--- config.mk ---
export PLATFORM = asap7
export DESIGN_NAME = reg_dump_unit
export DESIGN_NICKNAME = d
export VERILOG_FILES = /design/src/rtl/reg_dump_unit.sv
export SDC_FILE = /design/constraint.sdc
export NUM_CORES = 1
export LEC_CHECK = 0
export BUFFER_PORTS_ARGS = -buffer_cell BUFx4_ASAP7_75t_R
export CAP_MARGIN = 30
export CORE_ASPECT_RATIO = 0.8
export CORE_MARGIN = 0.5
export CORE_UTILIZATION = 53
export CORNER = TC
export CTS_CLUSTER_DIAMETER = 5
export DETAILED_ROUTE_END_ITERATION = 8
export PLACE_DENSITY = 0.79
export SLEW_MARGIN = 20
export SYNTH_ARGS = -nofsm -noshare
export SYNTH_HDL_FRONTEND = slang
export SYNTH_SLANG_ARGS = --single-unit
--- constraint.sdc ---
# times in ps, capacitances in fF
create_clock -name clock -period 280 [get_ports clock]
set_input_delay 0 -clock clock [delete_from_list [all_inputs] [get_ports clock]]
set_output_delay 0 -clock clock [all_outputs]
set_load 5 [all_outputs]
--- src/rtl/reg_dump_unit.sv ---
// Purpose: walks a wrapping range of a 4-entry register bank and streams (index, value) items with a running XOR checksum.
// Latency: one FETCH cycle plus at least one SEND cycle per item; done pulses one cycle after the last item is accepted.
// Backpressure: an item is held stable in SEND until out_ready is seen high at a clock edge; start is ignored while busy.
module reg_dump_unit (
    input  logic       clock,
    input  logic       reset,
    input  logic       start,
    input  logic [1:0] first_reg,
    input  logic [1:0] last_reg,
    output logic [1:0] reg_read,
    input  logic [7:0] reg_data,
    output logic [7:0] out_data,
    output logic [1:0] out_index,
    output logic       out_valid,
    input  logic       out_ready,
    output logic       busy,
    output logic       done,
    output logic [7:0] checksum
);

    localparam logic [1:0] S_IDLE  = 2'd0;
    localparam logic [1:0] S_FETCH = 2'd1;
    localparam logic [1:0] S_SEND  = 2'd2;
    localparam logic [1:0] S_DONE  = 2'd3;

    logic [1:0] state_q, state_d;
    logic [1:0] index_q, index_d;
    logic [1:0] last_q, last_d;
    logic [7:0] data_q, data_d;
    logic [1:0] oidx_q, oidx_d;
    logic [7:0] csum_q, csum_d;

    // Next-state logic: range latch on start, one-cycle fetch, hold-until-accepted send.
    always_comb begin
        state_d = state_q;
        index_d = index_q;
        last_d  = last_q;
        data_d  = data_q;
        oidx_d  = oidx_q;
        csum_d  = csum_q;
        case (state_q)
            S_IDLE: begin
                if (start) begin
                    state_d = S_FETCH;
                    index_d = first_reg;
                    last_d  = last_reg;
                    csum_d  = 8'h00;
                end
            end
            S_FETCH: begin
                // The bank read port is combinational, so the value is ready this cycle.
                data_d  = reg_data;
                oidx_d  = index_q;
                state_d = S_SEND;
            end
            S_SEND: begin
                if (out_ready) begin
                    csum_d = csum_q ^ data_q;
                    if (index_q == last_q) begin
                        state_d = S_DONE;
                    end else begin
                        // 2-bit index wraps 3 -> 0, which gives wrapping ranges for free.
                        index_d = index_q + 2'd1;
                        state_d = S_FETCH;
                    end
                end
            end
            S_DONE: begin
                state_d = S_IDLE;
            end
            default: begin
                state_d = S_IDLE;
            end
        endcase
    end

    // State registers; reset clears everything, so an interrupted dump never resumes.
    always_ff @(posedge clock or negedge reset) begin
        if (!reset) begin
            state_q <= S_IDLE;
            index_q <= 2'd0;
            last_q  <= 2'd0;
            data_q  <= 8'h00;
            oidx_q  <= 2'd0;
            csum_q  <= 8'h00;
        end else begin
            state_q <= state_d;
            index_q <= index_d;
            last_q  <= last_d;
            data_q  <= data_d;
            oidx_q  <= oidx_d;
            csum_q  <= csum_d;
        end
    end

    assign reg_read  = index_q;
    assign out_data  = data_q;
    assign out_index = oidx_q;
    assign out_valid = (state_q == S_SEND);
    assign busy      = (state_q != S_IDLE);
    assign done      = (state_q == S_DONE);
    assign checksum  = csum_q;

endmodule

==> results of run 1 <==
-- critical path, stage by stage, from the launching register on --
cell         delay, ps
DFFASRHQNx1         72
BUFx3               39
NAND2x2             21
INVx1               14
BUFx4               33
-- repair_timing --
item | 4_1_cts | 5_1_grt
endpoints found under the hold margin | 37 | 2
setup endpoints to repair | 0 | 0
hold buffers | 20 | 2
-- power breakdown --
| part | leakage [nW] | internal [W] | switching [W] |
|---|---|---|---|
| clock network | 0.205 | 0.0000113 | 0.0000285 |
| registers | 3.94 | 0.000165 | 0.0000310 |
| logic | 15.1 | 0.000214 | 0.000227 |
| total | 19.2 | 0.000390 | 0.000287 |
-- registers in the layout, summed over array words and instances, names as in the netlist --
name	flops
out_data	8
checksum	8
last_q	2
reg_read	2
out_index	2
state_q	2
-- path summary, 6_finish.rpt --
path / slack, ps / from / endpoint / cells after the start
min in group asynchronous: 12 / reset / reg_read[1]$_DFFE_PN0P_ / 4
worst max-delay path: 50 / state_q[0]$_DFFE_PN0P_ / out_valid / 4
worst min-delay path: 3 / reg_data[0] / out_data[0]$_DFFE_PN0P_ / 4
worst max register to register: 55 / state_q[0]$_DFFE_PN0P_ / state_q[1]$_DFFE_PN0P_ / 4
max in group asynchronous: 239 / reset / checksum[2]$_DFFE_PN0P_ / 4
worst min register to register: 71 / out_data[3]$_DFFE_PN0P_ / out_data[3]$_DFFE_PN0P_ / 2
-- cell usage in the layout, fill, tap and decap left out --
master / count
AND2x2: 9
AND3x1: 10
AND4x1: 10
AO21x1: 13
AO32x1: 2
AOI21x1: 1
BUFx2: 25
BUFx3: 3
BUFx4: 38
DFFASRHQNx1: 24
INVx1: 23
INVx2: 1
INVx8: 1
NAND2x1: 2
NAND2x2: 1
NOR2x1: 4
OA211x2: 1
OA21x2: 4
OR2x2: 1
OR4x1: 3
TIEHIx1: 24
XNOR2x2: 10
XOR2x2: 2
-- through the flow --
step                      power [W]  cell area [sq um]
after detailed placement   0.000631               24.3
after global routing       0.000698               26.1
final                      0.000677               26.1
after global placement     0.000626               24.3
after floorplan            0.000539               19.9
after CTS                  0.000679               26.0
-- routing by layer --
layer	share of wire, %	global-route usage (%)
M3	51	19.7
M6	0	0
M4	11	3.41
M7	0	0
M2	35	21.5
M5	3.1	2.81
-- cell families after synthesis --
group,count (synthesis)
DFF,24
AOI/OAI and AO/OA,21
xor gates and xnor gates,12
buffers and inverters,32
other,1
and+or+nand+nor,40
-- final cells by class --
type / count / area, sq um
Clock buffer: 3 / 0.219
Multi-Input combinational cell: 73 / 7.68
Timing Repair Buffer: 63 / 5.74
Fill cell: 177 / 7.96
Tap cell: 38 / 1.11
Tie cell: 24 / 1.05
Sequential cell: 24 / 9.10
Inverter: 25 / 1.21
==> impl_results.md, run 1 <==
* Die span in x at 7.68 um
* Worst Tran Pin Value at 104 ps
* Count leader, synth: DFFASRHQNx1
* GPL Wtd Cong at 0.552
* Number of DRC markers in iteration 0 at 39
* Die Area at 48.8 sq um
* Setup Viol. Count Final at 0
* H-tree levels at 1
* Final nets at 230
* TritonCTS Buffers at 3
* Sink Count at 24
* Slew Limit Fails at 0
* Non-Filler Instances at 250
* Syn avg cell area at 0.146 sq um
* DRC violation count after routing at 0
* Cell taking the most area after synthesis: DFFASRHQNx1
* Post-synthesis compound-gate area fraction at 10.6%
* Chip height at 6.35 um
* Crit path max fanout at 15
* Run status: finished clean
* Setup_tns at 0 ps
* Clock transition at path regs at 38 ps
* Warnings from Yosys at 1
* Share of post-route cells with drive strength above 1 at 45.3%
* Routed wire length per instance at 1.42 um
* Utilization after layout at 76.6%
* Max-cap violations at 0
* Post-Syn Area at 18.9 sq um
* Setup bufs post-CTS at 0
* M4 wire length at 39 um
* RSZ-0062 raised after global routing: false
* Core Area at 34.1 sq um
* Row count at 19
* Pre-antenna DRT Iters at 2
* Final worst-path setup slack at 50.3 ps
* Placed Cells at 225
* Largest family of logic cells by synthesized area: simple AND/OR/NAND/NOR gates
* M3 WL at 180 um
* Top post-synthesis cells by count: 24 x DFFASRHQNx1, 23 x INVx1, 13 x AO21x1
* Final min period at 230 ps
* HP Class: in -> reg
* PwrDens at 25900 nW/um^2
* Clock root buffer: BUFx2
* First-pass GRT wire length at 591 um
* Post-Syn Instances at 130
* Critical path class: reg -> out
* ANT nets after route at 0
* Hold Fails Final Rpt at 0
* Global Route Usage Sum at 9.64%
* Main synth FF type: DFFASRHQNx1
* XOR/XNOR Fraction of Synth Area at 10.2%
* Boundary Pins at 39
* Worst-skew pair later-pin latency at 48 ps
* Total routed wirelength at 354 um
* Post-synth top area share at 48.0%
* Async set-reset flop share out of synthesis at 100%
* Synth top area cells: DFFASRHQNx1 48%, XNOR2x2 8.5%, AO21x1 6.0%
* Startpoint Class: register
* Fin Clk Skew at 3.80 ps
* # resized after CTS at 0
* Global route total overflow at 0
* Initial Util at 55.6%
* Register area share after synthesis at 48.0%
* I/O Buffers at 38
* Maximum vdd drop at 0.00663 V
* TritonCTS clock tree: done
* Fin crit share at 82.0%
* Required @ worst endpoint at 280 ps
* Largest net degree at the start of global routing at 25
* P&R area growth vs syn at 37.9%
* Cell variety after synth at 23
* Yosys reg bits at 24
* Inserted Diodes at 0
* Worst rel slew slack at 67.5%
* Min Hold Slack at 2.69 ps
* Post-synthesis simple-gate area fraction at 19.8%
* Vias in the first global route at 1374
* Vias at 1454
* CTS Buffer Depth at 2
* Post-DP HPWL at 263 um
* Leakage power at 19.2 nW
* Adder-Cell Fraction of Synth Area at 0%
* Fmax at 4350 MHz
* Vias per cell at 5.82
* Setup Slack @ Placement at 63.7 ps
* M2 WL at 123 um
* Critical path endpoint category: output pin
* Arrival time worst endpoint at 230 ps
(Power assumes the default switching activity.)
==> run 2: changes to the inputs <==
--- a/config.mk
+++ b/config.mk
@@ -5,15 +5,16 @@
 export SDC_FILE = /design/constraint.sdc
 export NUM_CORES = 1
 export LEC_CHECK = 0
+export ABC_AREA = 1
 export BUFFER_PORTS_ARGS = -buffer_cell BUFx4_ASAP7_75t_R
 export CAP_MARGIN = 30
 export CORE_ASPECT_RATIO = 0.8
 export CORE_MARGIN = 0.5
-export CORE_UTILIZATION = 53
+export CORE_UTILIZATION = 48
 export CORNER = TC
 export CTS_CLUSTER_DIAMETER = 5
 export DETAILED_ROUTE_END_ITERATION = 8
-export PLACE_DENSITY = 0.79
+export PLACE_DENSITY = 0.75
 export SLEW_MARGIN = 20
 export SYNTH_ARGS = -nofsm -noshare
 export SYNTH_HDL_FRONTEND = slang
==> constraint.sdc (replaced) <==
# times in ps, capacitances in fF
create_clock -name clock -period 210 [get_ports clock]
set_input_delay 0 -clock clock [delete_from_list [all_inputs] [get_ports clock]]
set_output_delay 0 -clock clock [all_outputs]
set_load 5 [all_outputs]
==> run 2 against run 1 <==
The run now ends with setup timing unresolved; worst setup slack got worse by 55 ps; clock power rose by 52%; via count rose by 1.9%; register-to-register slack got worse by 59 ps; critical endpoint is now reg_read[0]$_DFFE_PN0P_; critical path depth rose by 3; largest cell class unchanged; sequential cell count did not move.
==> impl_results.md, run 2 <==
* Boundary Pins at 39 (unchanged)
* Post-synth top area share at 48.7% (was 48.0%)
* Post-DP HPWL at 254 um (was 263 um)
* Cells on worst reg2reg path at 7 (was 4)
* Arrival time worst endpoint at 250 ps (was 230 ps)
* Fin crit share at 102%
* DRC violation count after routing at 0 (unchanged)
* PwrDens at 36800 nW/um^2 (was 25900 nW/um^2)
* Required @ worst endpoint at 245 ps (was 280 ps)
* Synth top area cells: DFFASRHQNx1 49%, AO21x1 10%, NOR2x1 9.4% (was DFFASRHQNx1 48%, XNOR2x2 8.5%, AO21x1 6.0%)
* Worst-skew pair later-pin latency at 52 ps (was 48 ps)
* Largest net degree at the start of global routing at 25 (unchanged)
* I/O Buffers at 38 (unchanged)
* Post-synthesis simple-gate area fraction at 16.4% (was 19.8%)
* Slew Limit Fails at 0 (unchanged)
* TritonCTS clock tree: done (unchanged)
* NetSw at 0.000465 W (was 0.000287 W)
* Placed Cells at 231 (was 225)
* Die Area at 52.5 sq um (was 48.8 sq um)
* H-tree levels at 1 (unchanged)
* Post-Syn Instances at 128 (was 130)
* Fill count at 191 (was 177)
* Switching Share at 45.0% (was 42.4%)
* ANT nets after route at 0 (unchanged)
* Main synth FF type: DFFASRHQNx1 (unchanged)
* Run status: complete, but fails checks (was finished clean)
* GR Util M2 at 21.9% (was 21.5%)
* Share of post-route cells with drive strength above 1 at 44.8% (was 45.3%)
* HP Class: in -> reg (unchanged)
* Final min period at 215 ps
* Routed wire length per instance at 1.30 um (was 1.42 um)
* Crit path max fanout at 4 (was 15)
* RR Startpoint: state_q[0]$_DFFE_PN0P_ (unchanged)
* Sink Count at 24 (unchanged)
* Post-synthesis compound-gate area fraction at 22.1% (was 10.6%)
* Cell variety after synth at 20 (was 23)
* First-pass GRT wire length at 605 um (was 591 um)
* Global route total overflow at 0 (unchanged)
* Clock power frac at 5.9% (about the same)
* Initial Util at 50.1% (was 55.6%)
* Fin Clk Skew at 5.77 ps (was 3.80 ps)
* Row count at 20 (was 19)
* Global Route M3 Usage at 19.0% (was 19.7%)
* Int Pwr at 0.000569 W (was 0.000390 W)
* Reg power frac at 27.5% (was 29.0%)
* Clock transition at path regs at 45 ps (was 38 ps)
* Register area share after synthesis at 48.7% (was 48.0%)
* Syn avg cell area at 0.146 sq um (about the same)
* Combinational share of power at 66.6% (was 65.1%)
* Die span in x at 7.98 um (was 7.68 um)
* Critical path class: reg -> reg (was reg -> out)
* Adder-Cell Fraction of Synth Area at 0% (unchanged)
* Core Area at 37.3 sq um (was 34.1 sq um)
* Worst rel slew slack at 65.9% (was 67.5%)
* Utilization after layout at 75.2% (was 76.6%)
* M4 GRT Util at 3.78% (was 3.41%)
* Largest family of logic cells by synthesized area: compound AO/OA/AOI/OAI gates (was simple AND/OR/NAND/NOR gates)
* GR peak layer: M2 (unchanged)
* CTS Buffer Depth at 2 (unchanged)
* Hold Fails Final Rpt at 0 (unchanged)
* Fmax at 4660 MHz
* Start point of the worst hold path: reg_data[0] (unchanged)
* P&R area growth vs syn at 50.2% (was 37.9%)
* Global Route Usage Sum at 9.40% (was 9.64%)
* XOR/XNOR Fraction of Synth Area at 2.57% (was 10.2%)
* Vias at 1481 (was 1454)
* Cell taking the most area after synthesis: DFFASRHQNx1 (unchanged)
* Max-cap violations at 0 (unchanged)
* Final worst-path setup slack at -4.65 ps (was 50.3 ps)
* Vias in the first global route at 1423 (was 1374)
* Most common cell after layout, fill and taps aside: BUFx4 (unchanged)
* Hold Path Sink: out_data[0]$_DFFE_PN0P_ (unchanged)
* Chip height at 6.58 um (was 6.35 um)
* Startpoint Class: register (unchanged)
* TritonCTS Buffers at 3 (unchanged)
* Worst Hold Path Cells at 4 (unchanged)
* Critical path endpoint category: register (was output pin)
* Number of DRC markers in iteration 0 at 41 (was 39)
* R2R setup slack at -5 ps (was 55 ps)
* Post-Syn Area at 18.7 sq um (was 18.9 sq um)
* Total routed wirelength at 350 um (was 354 um)
* Most frequent cells in the layout: 37 x BUFx4, 32 x BUFx2, 24 x DFFASRHQNx1, 24 x TIEHIx1, 22 x AO21x1 (was 38 x BUFx4, 25 x BUFx2, 24 x DFFASRHQNx1, 24 x TIEHIx1, 23 x INVx1)
* Warnings from Yosys at 1 (unchanged)
* GPL Wtd Cong at 0.533 (was 0.552)
* Setup Viol. Count Final at 13 (was 0)
* Setup Slack @ Placement at 0.531 ps (was 63.7 ps)
* Yosys reg bits at 24 (unchanged)
* Pre-antenna DRT Iters at 2 (unchanged)
* Clock root buffer: BUFx2 (unchanged)
* Min Hold Slack at 1.87 ps (was 2.69 ps)
* Failing checks: setup timing
* Maximum vdd drop at 0.00944 V (was 0.00663 V)
* RR Endpoint: reg_read[0]$_DFFE_PN0P_ (was state_q[1]$_DFFE_PN0P_)
* Count leader, synth: DFFASRHQNx1 (unchanged)
* Async set-reset flop share out of synthesis at 100% (unchanged)
* RSZ-0062 raised after global routing: true (was false)
* Worst Tran Pin Value at 109 ps (was 104 ps)
* Vias per cell at 5.49 (was 5.82)
* Leakage power at 20.9 nW (was 19.2 nW)
* Top post-synthesis cells by count: 24 x DFFASRHQNx1, 22 x AO21x1, 21 x INVx1 (was 24 x DFFASRHQNx1, 23 x INVx1, 13 x AO21x1)
* Final nets at 247 (was 230)
* Non-Filler Instances at 270 (was 250)
* Inserted Diodes at 0 (unchanged)
## run 2: cell type report
class	count	area [sq um]	share of cell area (%)
tie	24	1.05	3.74
inverter	24	1.12	4.00
clock inverter	1	0.0729	0.260
clock buffer	3	0.219	0.779
tap	40	1.17	4.16
sequential	24	9.10	32.4
timing repair buffer	80	7.67	27.3
multi-input combinational	74	7.67	27.3
## run 2: power by group through the flow
stage	clock network [W]	logic (W)	registers (W)
finish	0.0000605	0.000688	0.000284
global route	0.0000646	0.000715	0.000289
CTS	0.0000616	0.000685	0.000283
detailed placement	0	0.000638	0.000288
global placement	0	0.000631	0.000287
floorplan	0	0.000486	0.000282
## run 2: repair_timing
action / CTS / global route
resized for setup: 3 / 4
setup buffers: 6 / 0
endpoints found under the hold margin: 37 / 2
pin swaps: 2 / 4
hold buffers: 27 / 2
setup endpoints to repair: 9 / 23
## run 2: cells by family after synthesis
group	after synthesis
xor+xnor	3
flops	24
buf+inv	29
other cells	1
simple gates	29
compound gates	42
## run 2: metal layers
layer  vias up  wire length, um
M4          24               35
M3          95              170
M5           0                8
M6           0                0
M7           -                0
M2         784              136
M1         578                -
## run 2: stage by stage
stage	power, W	setup TNS [ps]	area [sq um]
final	0.00103	-28.5	28.1
after global routing	0.00107	-130	28.1
after CTS	0.00103	-25.7	27.8
after detailed placement	0.000927	0	24.8
after global placement	0.000918	0	24.8
after floorplan	0.000768	0	19.7
## run 2: worst max-delay path, stage by stage (launching register included)
cell and delay, ps:
DFFASRHQNx1 74, BUFx6f 27, BUFx6f 19, NAND3x2 15, NAND2x2 16, OAI21x1 15, NOR2x1 19, NOR2x2 11
## run 2: how the worst max path moves through the flow
stage	from	to	slack, ps	depth (start not counted)
after floorplan	state_q[1]$_DFFE_PN0P_	reg_read[0]$_DFFE_PN0P_	0.1	7
after global placement	state_q[1]$_DFFE_PN0P_	reg_read[0]$_DFFE_PN0P_	5	6
after detailed placement	state_q[1]$_DFFE_PN0P_	checksum[2]$_DFFE_PN0P_	0.5	5
after CTS	state_q[1]$_DFFE_PN0P_	checksum[2]$_DFFE_PN0P_	-5	6
after global routing	state_q[1]$_DFFE_PN0P_	checksum[2]$_DFFE_PN0P_	-10	6
final	state_q[0]$_DFFE_PN0P_	reg_read[0]$_DFFE_PN0P_	-5	7
